## src/rtl/md_unit.sv

```systemverilog
// -----------------------------------------------------------------------------
// md_unit -- iterative multiply/divide unit with HI/LO registers.
//
// Executes MULT/MULTU/DIV/DIVU over 32 CALC iterations plus one FIX cycle.
// Multiply is radix-2 shift-add and divide is restoring division. Both work on
// operand magnitudes, and FIX applies the result signs. The unit also serves
// MTHI/MTLO writes while idle.
//
// Ports:
//   clk    in   system clock, rising edge
//   reset  in   asynchronous active-low reset, clears all state
//   start  in   launch the operation selected by op (ignored while busy)
//   op     in   0 = MULT, 1 = MULTU, 2 = DIV, 3 = DIVU
//   a      in   rs operand (also the MTHI/MTLO source)
//   b      in   rt operand
//   mthi   in   write a into HI (idle only, start has priority)
//   mtlo   in   write a into LO (idle only, start has priority)
//   busy   out  high in CALC and FIX
//   done   out  one-cycle pulse when new HI/LO values first become visible
//   hi     out  HI register
//   lo     out  LO register
// -----------------------------------------------------------------------------
module md_unit #(
  parameter int WIDTH = 32
) (
  input  logic             clk,
  input  logic             reset,
  input  logic             start,
  input  logic [1:0]       op,
  input  logic [WIDTH-1:0] a,
  input  logic [WIDTH-1:0] b,
  input  logic             mthi,
  input  logic             mtlo,
  output logic             busy,
  output logic             done,
  output logic [WIDTH-1:0] hi,
  output logic [WIDTH-1:0] lo
);

  localparam int CW = $clog2(WIDTH);
  localparam logic [CW-1:0] LAST = CW'(WIDTH - 1);

  typedef enum logic [1:0] {
    S_IDLE = 2'd0,
    S_CALC = 2'd1,
    S_FIX  = 2'd2
  } state_e;

  state_e             state_q, state_d;
  logic [CW-1:0]      cnt_q, cnt_d;
  logic [1:0]         op_q, op_d;
  logic [WIDTH-1:0]   a_q, a_d;          // original dividend, for divide-by-zero HI
  logic [WIDTH-1:0]   mcand_q, mcand_d;  // |b|: multiplicand or divisor
  logic [2*WIDTH-1:0] acc_q, acc_d;      // mul: {partial, multiplier}; div: {rem, quotient}
  logic               neg_q, neg_d;      // product/quotient must be negated
  logic               rneg_q, rneg_d;    // remainder must be negated (dividend sign)
  logic [WIDTH-1:0]   hi_q, hi_d;
  logic [WIDTH-1:0]   lo_q, lo_d;
  logic               busy_q, busy_d;
  logic               done_q, done_d;

  // Start-cycle operand conditioning
  logic             op_signed;
  logic [WIDTH-1:0] a_mag, b_mag;

  assign op_signed = ~op[0];
  assign a_mag     = (op_signed && a[WIDTH-1]) ? -a : a;
  assign b_mag     = (op_signed && b[WIDTH-1]) ? -b : b;

  // One shift-add multiply step: add the multiplicand into the upper half when
  // the multiplier LSB is set, then shift the whole accumulator right. The
  // carry out of the add becomes the new MSB.
  logic [WIDTH:0]     mul_sum;
  logic [2*WIDTH-1:0] mul_next;

  assign mul_sum  = {1'b0, acc_q[2*WIDTH-1:WIDTH]} + (acc_q[0] ? {1'b0, mcand_q} : '0);
  assign mul_next = {mul_sum, acc_q[WIDTH-1:1]};

  // One restoring divide step: shift the next dividend bit into the partial
  // remainder and subtract the divisor. A non-negative difference sets the
  // quotient bit and is kept; otherwise the shifted remainder is restored.
  logic [WIDTH:0]     div_shift;
  logic [WIDTH:0]     div_diff;
  logic               div_qbit;
  logic [WIDTH-1:0]   div_rem;
  logic [2*WIDTH-1:0] div_next;

  assign div_shift = {acc_q[2*WIDTH-1:WIDTH], acc_q[WIDTH-1]};
  assign div_diff  = div_shift - {1'b0, mcand_q};
  assign div_qbit  = ~div_diff[WIDTH];
  assign div_rem   = div_qbit ? div_diff[WIDTH-1:0] : div_shift[WIDTH-1:0];
  assign div_next  = {div_rem, acc_q[WIDTH-2:0], div_qbit};

  // Sign fix-up of the finished magnitudes
  logic [2*WIDTH-1:0] prod_fix;
  logic [WIDTH-1:0]   quo_fix, rem_fix;

  assign prod_fix = neg_q  ? -acc_q : acc_q;
  assign quo_fix  = neg_q  ? -acc_q[WIDTH-1:0] : acc_q[WIDTH-1:0];
  assign rem_fix  = rneg_q ? -acc_q[2*WIDTH-1:WIDTH] : acc_q[2*WIDTH-1:WIDTH];

  always_comb begin
    state_d = state_q;
    cnt_d   = cnt_q;
    op_d    = op_q;
    a_d     = a_q;
    mcand_d = mcand_q;
    acc_d   = acc_q;
    neg_d   = neg_q;
    rneg_d  = rneg_q;
    hi_d    = hi_q;
    lo_d    = lo_q;
    done_d  = 1'b0;

    unique case (state_q)
      S_IDLE: begin
        if (start) begin
          op_d    = op;
          a_d     = a;
          mcand_d = b_mag;
          acc_d   = {{WIDTH{1'b0}}, a_mag};
          neg_d   = op_signed & (a[WIDTH-1] ^ b[WIDTH-1]);
          rneg_d  = op_signed & a[WIDTH-1];
          cnt_d   = '0;
          state_d = S_CALC;
        end else begin
          if (mthi) hi_d = a;
          if (mtlo) lo_d = a;
        end
      end

      S_CALC: begin
        acc_d = op_q[1] ? div_next : mul_next;
        cnt_d = cnt_q + 1'b1;
        if (cnt_q == LAST) state_d = S_FIX;
      end

      S_FIX: begin
        if (!op_q[1]) begin
          hi_d = prod_fix[2*WIDTH-1:WIDTH];
          lo_d = prod_fix[WIDTH-1:0];
        end else if (mcand_q == '0) begin
          hi_d = a_q;
          lo_d = '1;
        end else begin
          hi_d = rem_fix;
          lo_d = quo_fix;
        end
        done_d  = 1'b1;
        state_d = S_IDLE;
      end

      default: state_d = S_IDLE;
    endcase

    busy_d = (state_d != S_IDLE);
  end

  always_ff @(posedge clk or negedge reset) begin
    if (!reset) begin
      state_q <= S_IDLE;
      cnt_q   <= '0;
      op_q    <= '0;
      a_q     <= '0;
      mcand_q <= '0;
      acc_q   <= '0;
      neg_q   <= 1'b0;
      rneg_q  <= 1'b0;
      hi_q    <= '0;
      lo_q    <= '0;
      busy_q  <= 1'b0;
      done_q  <= 1'b0;
    end else begin
      state_q <= state_d;
      cnt_q   <= cnt_d;
      op_q    <= op_d;
      a_q     <= a_d;
      mcand_q <= mcand_d;
      acc_q   <= acc_d;
      neg_q   <= neg_d;
      rneg_q  <= rneg_d;
      hi_q    <= hi_d;
      lo_q    <= lo_d;
      busy_q  <= busy_d;
      done_q  <= done_d;
    end
  end

  assign busy = busy_q;
  assign done = done_q;
  assign hi   = hi_q;
  assign lo   = lo_q;

endmodule

```

## config.mk

```make
export PLATFORM = asap7
export DESIGN_NAME = md_unit
export DESIGN_NICKNAME = d
export VERILOG_FILES = /design/src/rtl/md_unit.sv
export SDC_FILE = /design/constraint.sdc
export NUM_CORES = 1
export LEC_CHECK = 0
export ABC_AREA = 0
export BUFFER_PORTS_ARGS = -buffer_cell BUFx2_ASAP7_75t_R
export CAP_MARGIN = 30
export CORE_UTILIZATION = 38
export CORNER = BC
export DETAILED_ROUTE_END_ITERATION = 8
export GPL_TIMING_DRIVEN = 0
export MAX_ROUTING_LAYER = M5
export PLACE_DENSITY_LB_ADDON = 0.25
export SYNTH_ARGS = -nofsm -noshare
export SYNTH_HDL_FRONTEND = slang
export SYNTH_SLANG_ARGS = --single-unit
export TNS_END_PERCENT = 100
```

## constraint.sdc

```tcl
# times in ps, capacitances in fF
create_clock -name clk -period 933 [get_ports clk]
set_input_delay 186.6 -clock clk [delete_from_list [all_inputs] [get_ports clk]]
set_output_delay 186.6 -clock clk [all_outputs]
set_load 5 [all_outputs]
```

## asap7_excerpts/config.mk

```make
# From asap7/config.mk (excerpt)
# A value set with ?= is a default, which the design's own settings replace.
export DONT_USE_CELLS          = *x1p*_ASAP7* *xp*_ASAP7*
export DONT_USE_CELLS          += SDF* ICG*
export IO_PLACER_H             ?= M4
export IO_PLACER_V             ?= M5
export PLACE_DENSITY ?= 0.60
export MIN_ROUTING_LAYER       ?= M2
export MIN_CLK_ROUTING_LAYER   ?= M4
export MAX_ROUTING_LAYER       ?= M7
```

## asap7_excerpts/tech.lef

```lef
# From asap7/lef/asap7_tech_1x_201209.lef (excerpt)
LAYER M1
  TYPE ROUTING ;
  DIRECTION VERTICAL ;
  PITCH 0.036 ;
  WIDTH 0.018 ;
END M1
LAYER M2
  TYPE ROUTING ;
  DIRECTION HORIZONTAL ;
  WIDTH 0.018 ;
  PITCH 0.045 0.036 ;
END M2
LAYER M3
  TYPE ROUTING ;
  DIRECTION VERTICAL ;
  PITCH 0.036 ;
  WIDTH 0.018 ;
END M3
LAYER M4
  TYPE ROUTING ;
  DIRECTION HORIZONTAL ;
  PITCH 0.048 ;
  WIDTH 0.024 ;
END M4
LAYER M5
  TYPE ROUTING ;
  DIRECTION VERTICAL ;
  PITCH 0.048 ;
  WIDTH 0.024 ;
END M5
LAYER M6
  TYPE ROUTING ;
  DIRECTION HORIZONTAL ;
  PITCH 0.064 ;
  WIDTH 0.032 ;
END M6
LAYER M7
  TYPE ROUTING ;
  DIRECTION VERTICAL ;
  PITCH 0.064 ;
  WIDTH 0.032 ;
  TYPE ROUTING ;
  DIRECTION VERTICAL ;
END M7
# From asap7/lef/asap7sc7p5t_28_R_1x_220121a.lef (excerpt)
SITE asap7sc7p5t
  CLASS CORE ;
  SIZE 0.054 BY 0.270 ;
END asap7sc7p5t
```

## asap7_excerpts/setRC.tcl

```tcl
# From asap7/setRC.tcl (excerpt)
# kohm/um and fF/um, for estimates until the routed wires are extracted.
set_layer_rc -layer M2 -resistance 4.62311E-02 -capacitance 1.84542E-01
set_layer_rc -layer M3 -resistance 3.63251E-02 -capacitance 1.53955E-01
set_layer_rc -layer M4 -resistance 2.03083E-02 -capacitance 1.89434E-01
set_layer_rc -layer M5 -resistance 1.93005E-02 -capacitance 1.71593E-01
set_layer_rc -layer M6 -resistance 1.18619E-02 -capacitance 1.76146E-01
set_layer_rc -layer M7 -resistance 1.25311E-02 -capacitance 1.47030E-01
set_wire_rc -signal -resistance 3.23151E-02 -capacitance 1.73323E-01
set_wire_rc -clock -resistance 5.13971E-02 -capacitance 1.44549E-01
```

## asap7_excerpts/cells.lib

```liberty
/* Parts of the Liberty data used for synthesis and timing (excerpt, values as in the source). It
   holds, for a selection of cell families, the type with the most instances after synthesis of run
   1. It also covers part of the worst setup path after layout of run 1. Delay tables are given for
   some arcs of that path, cut to the rows and columns near its slews and loads. The other tables
   are samples, cut to their first index points. All files have the units and conditions of the
   first. Other cells, attributes and tables are omitted. */
/* asap7/lib/NLDM/asap7sc7p5t_AO_RVT_FF_nldm_211120.lib.gz */
library (asap7sc7p5t_AO_RVT_FF_nldm_211120) {
  delay_model : table_lookup;
  capacitive_load_unit (1,ff);
  leakage_power_unit : "1pW";
  time_unit : "1ps";
  voltage_unit : "1V";
  nom_temperature : 0;
  nom_voltage : 0.77;
  operating_conditions (PVT_0P77V_0C) {
    process : 1;
    temperature : 0;
    voltage : 0.77;
  }
  lu_table_template (delay_template_7x7_x1) {
    variable_1 : input_net_transition;
    variable_2 : total_output_net_capacitance;
  }
  cell (AO21x1_ASAP7_75t_R) {
    area : 0.08748;
    leakage_power () {
      value : 82.0151;
    }
    pin (Y) {
      direction : output;
      function : "(A1 * A2) + (B)";
      timing () {
        related_pin : "A2";
        timing_sense : positive_unate;
        timing_type : combinational;
        cell_rise (delay_template_7x7_x1) {
          index_1 ("5, 10, 20");
          index_2 ("1.44, 2.88");
          values ( \
            "14.6609, 18.7278", \
            "16.0403, 20.1113", \
            "18.2661, 22.3658" \
          );
        }
      }
    }
    pin (A1) {
      direction : input;
      capacitance : 0.620008;
    }
    pin (A2) {
      direction : input;
      capacitance : 0.634173;
    }
    pin (B) {
      direction : input;
      capacitance : 0.634463;
    }
  }
}
/* asap7/lib/NLDM/asap7sc7p5t_INVBUF_RVT_FF_nldm_220122.lib.gz */
library (asap7sc7p5t_INVBUF_RVT_FF_nldm_211120) {
  cell (BUFx2_ASAP7_75t_R) {
    area : 0.0729;
    leakage_power () {
      value : 86.9786;
    }
    pin (Y) {
      direction : output;
      function : "A";
    }
    pin (A) {
      direction : input;
      capacitance : 0.577042;
    }
  }
}
/* asap7/lib/NLDM/asap7sc7p5t_OA_RVT_FF_nldm_211120.lib.gz */
library (asap7sc7p5t_OA_RVT_FF_nldm_211120) {
  lu_table_template (delay_template_7x7_x1) {
    variable_1 : input_net_transition;
    variable_2 : total_output_net_capacitance;
  }
  cell (OA31x2_ASAP7_75t_R) {
    area : 0.2187;
    pin (Y) {
      direction : output;
      function : "(A1 * B1) + (A2 * B1) + (A3 * B1)";
      timing () {
        related_pin : "A1";
        timing_sense : positive_unate;
        timing_type : combinational;
        cell_rise (delay_template_7x7_x1) {
          index_1 ("20, 40");
          index_2 ("2.88, 5.76");
          values ( \
            "28.122, 32.7643", \
            "33.5804, 38.0418" \
          );
        }
      }
    }
    pin (A1) {
      direction : input;
      capacitance : 0.976859;
    }
    pin (A2) {
      direction : input;
      capacitance : 0.981166;
    }
    pin (A3) {
      direction : input;
      capacitance : 1.15869;
    }
    pin (B1) {
      direction : input;
      capacitance : 0.556164;
    }
  }
}
/* asap7/lib/NLDM/asap7sc7p5t_SIMPLE_RVT_FF_nldm_211120.lib.gz */
library (asap7sc7p5t_SIMPLE_RVT_FF_nldm_250407) {
  lu_table_template (delay_template_7x7) {
    variable_1 : input_net_transition;
    variable_2 : total_output_net_capacitance;
  }
  power_lut_template (power_template_7x7) {
    variable_1 : input_transition_time;
    variable_2 : total_output_net_capacitance;
  }
  cell (OR4x1_ASAP7_75t_R) {
    area : 0.10206;
    pin (Y) {
      direction : output;
      function : "(A) + (B) + (C) + (D)";
      timing () {
        related_pin : "D";
        timing_sense : positive_unate;
        timing_type : combinational;
        cell_fall (delay_template_7x7) {
          index_1 ("20, 40");
          index_2 ("0.72, 1.44");
          values ( \
            "27.7786, 30.6621", \
            "30.1552, 33.0999" \
          );
        }
      }
    }
    pin (A) {
      direction : input;
      capacitance : 0.65693;
    }
    pin (B) {
      direction : input;
      capacitance : 0.613645;
    }
    pin (C) {
      direction : input;
      capacitance : 0.612334;
    }
    pin (D) {
      direction : input;
      capacitance : 0.630443;
    }
  }
  cell (XNOR2x2_ASAP7_75t_R) {
    area : 0.16038;
    cell_leakage_power : 154.365;
    leakage_power () {
      value : 154.365;
    }
    pin (Y) {
      direction : output;
      function : "(A * B) + (!A * !B)";
      internal_power () {
        related_pin : "B";
        rise_power (power_template_7x7) {
          index_1 ("5, 10");
          index_2 ("1.44, 2.88");
          values ( \
            "1.28126, 1.30148", \
            "1.26902, 1.28803" \
          );
        }
      }
    }
    pin (A) {
      direction : input;
      capacitance : 1.08224;
    }
    pin (B) {
      direction : input;
      capacitance : 1.01434;
    }
  }
}
/* asap7/lib/NLDM/asap7sc7p5t_SEQ_RVT_FF_nldm_220123.lib */
library (asap7sc7p5t_SEQ_RVT_FF_nldm_220123) {
  lu_table_template (delay_template_7x7) {
    variable_1 : input_net_transition;
    variable_2 : total_output_net_capacitance;
  }
  power_lut_template (passive_power_template_7x1) {
    variable_1 : input_transition_time;
  }
  cell (DFFASRHQNx1_ASAP7_75t_R) {
    area : 0.37908;
    leakage_power () {
      value : 190.671;
    }
    pin (QN) {
      direction : output;
      function : "IQN";
      timing () {
        related_pin : "CLK";
        timing_sense : non_unate;
        timing_type : rising_edge;
        cell_fall (delay_template_7x7) {
          index_1 ("5, 10, 20");
          index_2 ("2.88, 5.76");
          values ( \
            "46.7566, 56.3899", \
            "48.2945, 57.9249", \
            "51.0991, 60.73" \
          );
        }
      }
    }
    pin (CLK) {
      direction : input;
      capacitance : 0.503152;
      internal_power () {
        when : "(!D * !RESETN * !SETN * !QN)";
        rise_power (passive_power_template_7x1) {
          index_1 ("5, 10");
          values ( \
            "0.3345, 0.32966" \
          );
        }
      }
    }
    pin (D) {
      direction : input;
      capacitance : 0.623429;
    }
    pin (RESETN) {
      direction : input;
      capacitance : 0.802909;
    }
    pin (SETN) {
      direction : input;
      capacitance : 1.16446;
    }
    ff (IQN,IQNN) {
      clear : "!SETN";
      clocked_on : "CLK";
      next_state : "!D";
      preset : "!RESETN";
    }
  }
}
```

=== Cells and area after synthesis of run 1, for the excerpt's cell types ===
{| class="wikitable"
|+ Instances and area
! cell !! number !! area of all instances (µm²)
|-
| AO21x1 || 290 || 25.369
|-
| DFFASRHQNx1 || 204 || 77.332
|-
| BUFx2 || 201 || 14.653
|-
| XNOR2x2 || 193 || 30.953
|-
| OR4x1 || 27 || 2.756
|-
| OA31x2 || 6 || 1.312
|-
| other types (39) || 1453 || 147.127
|-
| total || 2374 || 299.502
|}

=== Worst setup path after layout of run 1, arc by arc ===
Extracted parasitics: loads include the wires, and delays are computed at the effective capacitance, not at the whole load.

* Kind: flip-flop to flip-flop
* Clock arrival at the launching flip-flop: 64.0 ps

{| class="wikitable"
|+ Arc by arc
! cell !! pins !! edges !! input wire delay (ps) !! input transition (ps) !! load capacitance (fF) !! arc delay (ps)
|-
| DFFASRHQNx1 || CLK -> QN || rise -> fall || 0.0 || 13.6 || 4.57 || 54.3
|-
| BUFx2 || A -> Y || fall -> fall || 0.4 || 37.7 || 13.54 || 35.3
|-
| BUFx2 || A -> Y || fall -> fall || 5.0 || 43.3 || 11.34 || 35.2
|-
| BUFx2 || A -> Y || fall -> fall || 2.4 || 34.9 || 13.29 || 35.9
|-
| BUFx2 || A -> Y || fall -> fall || 0.7 || 38.9 || 12.61 || 35.9
|-
| BUFx2 || A -> Y || fall -> fall || 0.7 || 37.5 || 13.63 || 37.1
|-
| OR2x2 || B -> Y || fall -> fall || 1.2 || 39.8 || 1.86 || 26.0
|-
| FAx1 || CI -> CON || fall -> rise || 0.1 || 10.1 || 2.90 || 26.4
|-
| INVx1 || A -> Y || rise -> fall || 0.5 || 48.8 || 3.15 || 20.6
|-
| OR4x1 || D -> Y || fall -> fall || 0.3 || 26.7 || 0.96 || 29.5
|-
| OA21x2 || B -> Y || fall -> fall || 0.1 || 11.5 || 1.91 || 15.2
|-
| AO21x1 || A2 -> Y || fall -> fall || 0.1 || 9.4 || 3.42 || 21.6
|-
| AOI211x1 || A1 -> Y || fall -> rise || 0.9 || 21.2 || 3.25 || 22.1
|-
| OA31x2 || A1 -> Y || rise -> rise || 0.7 || 35.6 || 3.12 || 32.6
|-
| OA211x2 || A1 -> Y || rise -> rise || 0.5 || 15.2 || 2.32 || 23.8
|-
| AO21x1 || A2 -> Y || rise -> rise || 0.2 || 13.0 || 2.28 || 18.9
|-
| XOR2x2 || B -> Y || rise -> rise || 0.3 || 17.0 || 0.83 || 26.3
|-
| AO221x1 || A2 -> Y || rise -> rise || 0.1 || 7.2 || 0.69 || 20.0
|}

* Arrival time: 595.0 ps
* Required time: 982.5 ps
* Setup slack: 387.4 ps

==> summary.txt, run 1 <==
Setup path
  – Kind of critical path: flop to flop
  – Worst path arrival time: 595 ps
  – Worst R2R Start: acc_q[0]$_DFFE_PN0P_
  – CP max FO: 10
  – CP required: 982 ps
  – Critical Path Source Type: flop
  – Worst setup EP type: flop
  – Worst Setup SP: acc_q[0]$_DFFE_PN0P_

Routing
  – Vias per cell: 8.61
  – Drt pass-1 iters: 7
  – WL per Instance: 3.32 um
  – 1st-iter DRT viols: around 730
  – Vias: 25800
  – Routed Antenna Nets: 0
  – Residual DRC: 0
  – Total wire length: 9950 um
  – Routed wl M3: 4600 um
  – Routed M4 length: 1340 um
  – DRT M2 WL: 3750 um

Floorplan
  – I/O pin count: roughly 140
  – Die ar.: 904 um2
  – Core ar.: 779 um2
  – Initial Util: 0.384
  – Die Y: ~30 um
  – Die Wd: 30.1 um
  – Cell Rows: 103

STA
  – Final setup fails: 0
  – Final hold slack: 47.4 ps
  – Setup total negative slack: 0 ps
  – Tcrit/Tclk final: 0.585
  – Max_slew headroom: 0.549
  – Minimum clock period: 546 ps
  – Final hold viol count: 0
  – Slew @ Worst Pin: ~140 ps
  – Layout Skew: 6.92 ps
  – Unrepaired setup endpoints after global routing: false
  – Max Slew Vio Count: 0
  – FMAX: 1830 MHz

Clocking
  – CTS buffer count: 14
  – Clock root buffer: BUFx8
  – Clock transition at the registers of the reported paths: 14 ps
  – Clock Path Buffers: 3
  – CTS resizes: 0
  – TritonCTS Sinks: between 200 and 250
  – CTS tree: built
  – Post-CTS Setup Bufs: 0
  – Worst-Skew Late Latency: ~67 ps
  – H-Tree Depth: 1
  – Hold buffers post-CTS: 0

Final layout
  – Area growth syn-to-layout: 10.9%
  – Fillers: 3994
  – Antenna diode count: 0
  – Layout cell share with drive strength beyond 1: 0.415
  – Final nets: 2803

Yosys
  – Post-Syn Area per Cell: roughly 0.13 um2
  – Syn Std Cell Area: approximately 300 um2
  – Top FF cell, synth: DFFASRHQNx1
  – Dominant cells by area after synthesis: DFFASRHQNx1 26%, XNOR2x2 10%, AO21x1 8.5%
  – Gate Count Post-Synth: 2374
  – Synth unique cells: 45
  – Yosys top cell by area: DFFASRHQNx1
  – Top cells by count, synth: 290 x AO21x1, 204 x DFFASRHQNx1, 201 x BUFx2, 193 x XNOR2x2, 177 x INVx1
  – Synth Register Bits: 204
  – Register area share after synthesis: 0.258
  – YS warnings: 1
  – Async S/R FF share, synth: 1.00
  – Synth top area share: 0.258
  – Count leader, synth: AO21x1

Place
  – DP HPWL: 7950 um
  – RD Place Congestion: 0.774
  – IO buf count: 134

Hold path
  – Worst Min Path Start: acc_q[17]$_DFFE_PN0P_
  – Hold crit path type: flop to flop

Run status
  – Status: complete, no violations

GRT
  – Largest net degree at the start of global routing: 67
  – First-pass GRT wire length: roughly 14000 um
  – Vias in the first global route: 21900
  – Overall routing resource usage: 0.167
  – Congestion Overflow GR: 0

Power
  – Leakage dissipation: between 150 and 200 nW
  – Power Total: 0.00437 W
  – Peak supply drop: 3.14 mV
  – Pwr per Cell Area: 13100 mW/mm2

Flow run
  – Max cap viols: 0
## where the power goes
part	switching [W]	internal, W	leakage [nW]
logic	0.00166	0.00171	164
clock network	0.000129	0.000158	5.31
registers	0.000138	0.000573	23.8
total	0.00193	0.00244	193
## registers in the layout (all words and copies together) (netlist names)
register,count
acc_q,64
rneg_q,1
a_q,32
done,1
lo,32
cnt_q,5
op_q,1
busy,1
mcand_q,32
state_q,2
neg_q,1
hi,32
## cells in the final DEF, fill, tap and decap left out, drive strengths merged
cell type and instances:
BUF 361, AO21 290, DFFASRHQN 204, TIEHI 204
XNOR2 195, INV 180, NOR2 143, AND2 142
OA21 137, NAND2 83, OR3 81, OR2 68
AND3 66, AOI21 66, OA211 64, AO221 50
AND4 49, XOR2 45, OAI21 42, AO32 37
MAJ 37, OA22 30, OR4 30, AO222 21
AND5 16, AO22 15, AOI211 14, OR5 13
OAI22 12, OA222 7, NOR3 7, OA31 6
NAND3 6, AO211 6, AO31 4, AOI221 2
AOI22 2, FA 2, AO33 1
## worst paths after layout
check                           slack (ps)                    end  depth (start not counted)
max in group asynchronous              629     hi[15]$_DFFE_PN0P_                          4
worst max register to register         387  acc_q[59]$_DFFE_PN0P_                         17
worst min-delay path                    47  acc_q[17]$_DFFE_PN0P_                          1
min in group asynchronous              127         busy$_DFF_PN0_                          1
worst max-delay path                   387  acc_q[59]$_DFFE_PN0P_                         17
worst min register to register          47  acc_q[17]$_DFFE_PN0P_                          1
## cell families after synthesis
logic type | Yosys count | synth area share
compound gates | 806 | 0.304
other cells | 1 | 0.000146
fa+ha+maj | 39 | 0.0176
simple gates | 704 | 0.216
flops | 204 | 0.258
xor+xnor | 240 | 0.129
buf+inv | 380 | 0.0755
## worst max-delay path, stage by stage, from the launching register on
cell and delay [ps]:
DFFASRHQNx1 54, BUFx2 35, BUFx2 35, BUFx2 36, BUFx2 36, BUFx2 37, OR2x2 26, FAx1 26
INVx1 21, OR4x1 30, OA21x2 15, AO21x1 22, AOI211x1 22, OA31x2 33, OA211x2 24, AO21x1 19
XOR2x2 26, AO221x1 20
## final cells by class
cell class | instances | area [um2] | share of cell area
multi-input cells | 1789 | 200 | 0.601
flip-flops and latches | 204 | 77.3 | 0.233
plain buffers | 203 | 14.9 | 0.0447
repair buffers | 137 | 10.8 | 0.0324
tie cells | 204 | 8.92 | 0.0269
inverters | 177 | 7.74 | 0.0233
well taps | 258 | 7.52 | 0.0226
clock buffers | 21 | 5.28 | 0.0159
clock inverters | 3 | 0.233 | 0.000702
## per-layer routing
layer,global-route usage,vias up,part of all wire
M7,-,-,0
M5,0.0208,0,0.026
M4,0.0346,208,0.13
M1,-,8915,-
M2,0.319,14500,0.38
M6,-,0,0
M3,0.251,2222,0.46
## through the flow
stage | instance area, um2 | cells | setup slack [ps] | util
6_report | 332 | 2996 | 387 | 0.426
5_1_grt | 332 | 2996 | 381 | 0.426
4_1_cts | 332 | 2996 | 402 | 0.426
3_5_place_dp | 327 | 2972 | 405 | 0.419
3_3_place_gp | 326 | 2969 | 411 | 0.418
2_1_floorplan | 308 | 2577 | 458 | -
No activity file was read; power rests on OpenSTA's default activity.
==> inputs of run 2 (changes only) <==
- ABC_AREA: 0 -> 1
- clock period: 933 -> 440 ps (I/O delays scaled with it)
==> summary.txt, run 2 <==
Clocking
  – CTS buffer count: 15
  – TritonCTS Sinks: between 200 and 250
  – Clock Path Buffers: 3
  – H-Tree Depth: 1
  – CTS tree: built
  – Clock transition at the registers of the reported paths: 14 ps
  – CTS resizes: 0
  – Post-CTS Setup Bufs: 0
  – Worst-Skew Late Latency: just under 70 ps
  – Hold buffers post-CTS: 0
  – Clock root buffer: BUFx8

Final layout
  – Commonest non-fill, non-tap cell in the layout: AO21x1
  – Area growth syn-to-layout: 9.56%
  – Most frequent cells in the layout: 376 x AO21x1, 346 x INVx1, 340 x NOR2x1, 340 x NAND2x1, 261 x AOI21x1
  – Area of the multi-input gates: 243 um2
  – Antenna diode count: 0
  – Layout cell share with drive strength beyond 1: 0.249
  – Register area: around 77 um2
  – Fillers: 5089
  – Final nets: ~3500
  – Largest register by flop count: acc_q
  – Final non-filler cell total: 3698
  – Max reg flops: 64

Yosys
  – Synth unique cells: 41
  – Register area share after synthesis: 0.218
  – Dominant cells by area after synthesis: DFFASRHQNx1 22%, AO21x1 9.3%, AOI21x1 8.6%
  – Post-Syn Area per Cell: 0.116 um2
  – Top FF cell, synth: DFFASRHQNx1
  – Synth top area share: 0.218
  – Async S/R FF share, synth: 1.00
  – Gate Count Post-Synth: 3051
  – Syn Std Cell Area: ~350 um2
  – Synth Register Bits: 204
  – Yosys top cell by area: DFFASRHQNx1
  – Count leader, synth: AO21x1
  – Top cells by count, synth: 376 x AO21x1, 346 x INVx1, 340 x NAND2x1, 340 x NOR2x1, 261 x AOI21x1
  – YS warnings: 1

Routing
  – Vias per cell: 7.76
  – Routed Antenna Nets: 0
  – Highest metal layer with signal wires: M5
  – DRT M2 WL: 4540 um
  – WL per Instance: 3.07 um
  – Total wire length: between 10000 and 15000 um
  – Vias: 28700
  – Routed wl M3: 5390 um
  – Routed M4 length: 1260 um
  – 1st-iter DRT viols: 492
  – Drt pass-1 iters: 4
  – Residual DRC: 0

Floorplan
  – Core ar.: slightly above 900 um2
  – Die Wd: 32.5 um
  – Cell Rows: approximately 110
  – I/O pin count: 137
  – Die Y: 32.5 um
  – Die ar.: 0.00106 mm2
  – Initial Util: 0.385

Power
  – Pwr per Cell Area: around 28000 mW/mm2
  – Leakage dissipation: 215 nW
  – Peak supply drop: 8.04 mV

Setup path
  – Reg2reg path depth: 15
  – R2r endpoint: acc_q[49]$_DFFE_PN0P_
  – CP Capture Point: acc_q[49]$_DFFE_PN0P_
  – CP required: 490 ps
  – Critical Path Source Type: flop
  – Worst Setup SP: acc_q[31]$_DFFE_PN0P_
  – Worst path arrival time: 426 ps
  – Reg2reg setup slack: 64 ps
  – Kind of critical path: flop to flop
  – Worst R2R Start: acc_q[31]$_DFFE_PN0P_
  – CP max FO: 10
  – Worst setup EP type: flop

STA
  – Max_slew headroom: 0.339
  – Final hold viol count: 0
  – Max Slew Vio Count: 0
  – Setup total negative slack: 0 ps
  – Unrepaired setup endpoints after global routing: false
  – Final worst slack: ~64 ps
  – Tcrit/Tclk final: 0.855
  – Slew @ Worst Pin: 211 ps
  – Layout Skew: 7.11 ps
  – Final setup fails: 0
  – FMAX: ~2700 MHz
  – Minimum clock period: 376 ps

Place
  – Placed insts: between 3000 and 4000
  – RD Place Congestion: 0.730
  – DP HPWL: slightly above 9000 um
  – Pre-CTS WS: 78.8 ps
  – IO buf count: 135

GRT
  – Overall routing resource usage: 0.163
  – Largest net degree at the start of global routing: 81
  – Congestion Overflow GR: 0
  – Vias in the first global route: 24900
  – First-pass GRT wire length: roughly 16000 um

Flow run
  – Max cap viols: 0

Hold path
  – Hold crit path type: input port to asynchronous set/reset pin

Run status
  – Status: complete, no violations
## run 2: cell types whose count changed in the layout (fill, tap and decap cells not counted), moves of 76 or more
cell     delta
AO21x1     +86
AOI21x1   +195
BUFx2      -76
INVx1     +169
NAND2x1   +257
NOR2x1    +197
OA21x2     -97
OAI21x1   +214
XNOR2x2   -148
XOR2x2    +119
## run 2: critical path, stage by stage (launching register included)
cell         delay, ps
DFFASRHQNx1         39
BUFx2               27
INVx1               26
NOR2x1              22
FAx1                32
INVx1               22
NOR2x1              13
OAI21x1             10
OAI21x1             21
NAND2x1             11
AOI21x1             11
OAI21x1             20
NAND2x2             38
BUFx12f             22
AOI211x1            21
OAI21x1             12
## run 2: worst min-delay path by stage
stage	startpoint	end	depth (start not counted)
finish	reset	done$_DFF_PN0_	1
global route	reset	done$_DFF_PN0_	1
CTS	reset	done$_DFF_PN0_	1
detailed placement	cnt_q[4]$_DFFE_PN0P_	cnt_q[4]$_DFFE_PN0P_	1
global placement	cnt_q[4]$_DFFE_PN0P_	cnt_q[4]$_DFFE_PN0P_	1
floorplan	cnt_q[4]$_DFFE_PN0P_	cnt_q[4]$_DFFE_PN0P_	1
## run 2: metal layers
layer	vias up	track usage
M5	0	0.0124
M4	149	0.0306
M7	-	-
M1	10500	-
M3	1914	0.251
M6	0	-
M2	16100	0.315
## run 2: final cells by class
type                            instances  share of cell area
Timing Repair Buffer                  137              0.0271
Tie cell                              204              0.0230
Tap cell                              281              0.0211
Clock inverter                          8             0.00379
Multi-Input combinational cell       2285               0.627
Buffer                                190              0.0432
Clock buffer                           18              0.0124
Sequential cell                       204               0.199
Inverter                              371              0.0428
## run 2: report_power, final
part	switching, W	internal (W)	leakage [nW]	total, W
sequential	0.000270	0.00121	23.5	0.00148
combinational	0.00506	0.00351	186	0.00857
clock	0.000304	0.000319	5.43	0.000623
## run 2: cells by family (layout without fill, tap and decap cells)
kind of cell | after synthesis | after routing | synth area share
AND/OR/NAND/NOR | 1047 | 1047 | 0.278
buffers and inverters | 561 | 724 | 0.0942
AO/OA/AOI/OAI | 1027 | 1027 | 0.313
other | 1 | 204 | 0.000123
XOR/XNOR | 209 | 209 | 0.0946
adder cells (fa/ha/maj) | 2 | 2 | 0.00115
flip-flops | 204 | 204 | 0.218
## run 2: metrics by stage
stage	power (W)	util	hold WS [ps]	cell area [um2]
2_1_floorplan	0.00877	-	39.1	363
3_3_place_gp	0.00998	0.414	40.7	381
3_5_place_dp	0.0100	0.415	40.7	382
4_1_cts	0.0106	0.421	21.5	388
5_1_grt	0.0110	0.421	24.4	388
6_report	0.0107	0.421	22.9	388
==> inputs of run 3 (changes only) <==
==> constraint.sdc (replaced) <==
# times in ps, capacitances in fF
create_clock -name clk -period 440 [get_ports clk]
set_input_delay 0 -clock clk [delete_from_list [all_inputs] [get_ports clk]]
set_output_delay 0 -clock clk [all_outputs]
set_load 5 [all_outputs]
==> summary.txt, run 3 (synthesis results as in run 2) <==
Setup path
  – CP required: 490 ps
  – CP max FO: 10
  – Kind of critical path: flop to flop
  – Critical Path Source Type: flop
  – Worst setup EP type: flop
  – Worst path arrival time: 423 ps

Final layout
  – Largest register by flop count: acc_q
  – Area of the multi-input gates: 243 um2
  – Max reg flops: 64
  – Antenna diode count: 0
  – Final nets: between 3000 and 4000
  – Post-route cell area: 412 um2
  – Commonest non-fill, non-tap cell in the layout: BUFx2
  – Layout cell share with drive strength beyond 1: 0.315
  – Area growth syn-to-layout: 16.3%
  – Register area: 77.3 um2
  – Fillers: just over 5000
  – Most frequent cells in the layout: 589 x BUFx2, 376 x AO21x1, 346 x INVx1, 340 x NOR2x1, 340 x NAND2x1

STA
  – Slew @ Worst Pin: 225 ps
  – Setup total negative slack: 0 ps
  – Final setup fails: 0
  – Max Slew Vio Count: 0
  – Unrepaired setup endpoints after global routing: false
  – Max_slew headroom: 0.298
  – Layout Skew: 6.98 ps
  – Final hold viol count: 0
  – FMAX: 2680 MHz
  – Minimum clock period: 373 ps
  – Tcrit/Tclk final: 0.848

GRT
  – Vias in the first global route: approximately 27000
  – First-pass GRT wire length: 16700 um
  – Congestion Overflow GR: 0
  – Overall routing resource usage: 0.168
  – Largest net degree at the start of global routing: 81

Clocking
  – TritonCTS Sinks: 204
  – Clock transition at the registers of the reported paths: about 14 ps
  – Post-CTS Setup Bufs: 0
  – H-Tree Depth: 1
  – Worst-Skew Late Latency: between 60 and 70 ps
  – CTS tree: built
  – CTS resizes: 0
  – Clock root buffer: BUFx8
  – Clock Path Buffers: 3
  – CTS buffer count: 15

Place
  – Placed cell area: 382 um2
  – RD Place Congestion: between 0.7 and 0.8
  – DP HPWL: 9340 um
  – IO buf count: 135

Routing
  – Total wire length: 11700 um
  – Routed Antenna Nets: 0
  – WL per Instance: 2.91 um
  – Routed wl M3: between 5000 and 6000 um
  – Vias: 30300
  – Residual DRC: 0
  – Drt pass-1 iters: 4
  – Routed M4 length: 1340 um
  – DRT M2 WL: 4540 um
  – 1st-iter DRT viols: 541
  – Vias per cell: 7.51

Floorplan
  – Die Wd: 32.5 um
  – Core ar.: 921 um2
  – Cell Rows: 112
  – I/O pin count: between 100 and 150
  – Die ar.: roughly 0.0011 mm2
  – Initial Util: 0.385
  – Die Y: 32.5 um

Power
  – Peak supply drop: 7.71 mV
  – Pwr per Cell Area: 26400 mW/mm2
  – Leakage dissipation: 230 nW

Hold path
  – Hold crit path type: input port to asynchronous set/reset pin

Run status
  – Status: complete, no violations

Flow run
  – Max cap viols: 0
-- run 3: changes by cell type in the layout (fill, tap and decap cells not counted), sizes merged --
cell / previous run / this run
BUF: 345 / 674
-- run 3: critical path, stage by stage, from the launching register on --
cell and delay (ps):
DFFASRHQNx1 39, BUFx2 27, INVx1 25, NOR2x1 22, FAx1 31, INVx1 21
NOR2x1 13, OAI21x1 10, OAI21x1 21, NAND2x1 11, AOI21x1 11, OAI21x1 19
NAND2x2 37, BUFx12f 22, AOI211x1 21, OAI21x1 12
-- run 3: path summary, 6_finish.rpt --
kind	startpoint	to	slack, ps	cells after the start
setup / recovery	acc_q[31]$_DFFE_PN0P_	acc_q[49]$_DFFE_PN0P_	67	15
hold / removal	reset	done$_DFF_PN0_	0.9	5
setup reg to reg	acc_q[31]$_DFFE_PN0P_	acc_q[49]$_DFFE_PN0P_	67	15
hold reg to reg	cnt_q[4]$_DFFE_PN0P_	cnt_q[4]$_DFFE_PN0P_	41	1
max in group asynchronous	reset	mcand_q[14]$_DFFE_PN0P_	239	7
min in group clk	op[1]	op_q[1]$_DFFE_PN0P_	5	7
-- run 3: power by group --
group	total, W	internal (W)	switching [W]
clock network	0.000624	0.000319	0.000305
registers	0.00148	0.00121	0.000271
logic	0.00876	0.00365	0.00511
total	0.0109	0.00518	0.00569
-- run 3: area by class of cell --
cell class | instances | area share
Clock buffer | 18 | 0.0116
Inverter | 371 | 0.0403
Tap cell | 281 | 0.0199
Tie cell | 204 | 0.0217
Sequential cell | 204 | 0.188
Buffer | 190 | 0.0407
Timing Repair Buffer | 466 | 0.0838
Multi-Input combinational cell | 2285 | 0.591
Clock inverter | 8 | 0.00357
-- run 3: per-layer routing --
metal / track usage / part of all wire
M5: 0.0135 / 0.016
M7: - / 0
M4: 0.0323 / 0.11
M2: 0.317 / 0.39
M3: 0.265 / 0.48
M6: - / 0
-- run 3: timing repair --
item / in CTS / in global routing
hold endpoints to repair: 287 / 0
hold buffers: 329 / 0
endpoints found under the setup margin: 0 / 0
-- run 3: stage by stage --
stage	instances	setup slack [ps]	total power [W]	hold WS [ps]	utilization
floorplan	3254	139	0.00877	-16.9	-
global placement	3670	78.3	0.00998	16.3	0.414
detailed placement	3672	78.8	0.0100	9.92	0.415
CTS	4027	74.9	0.0108	0.00654	0.447
global route	4027	57.3	0.0112	3.17	0.447
finish	4027	67.0	0.0109	0.921	0.447
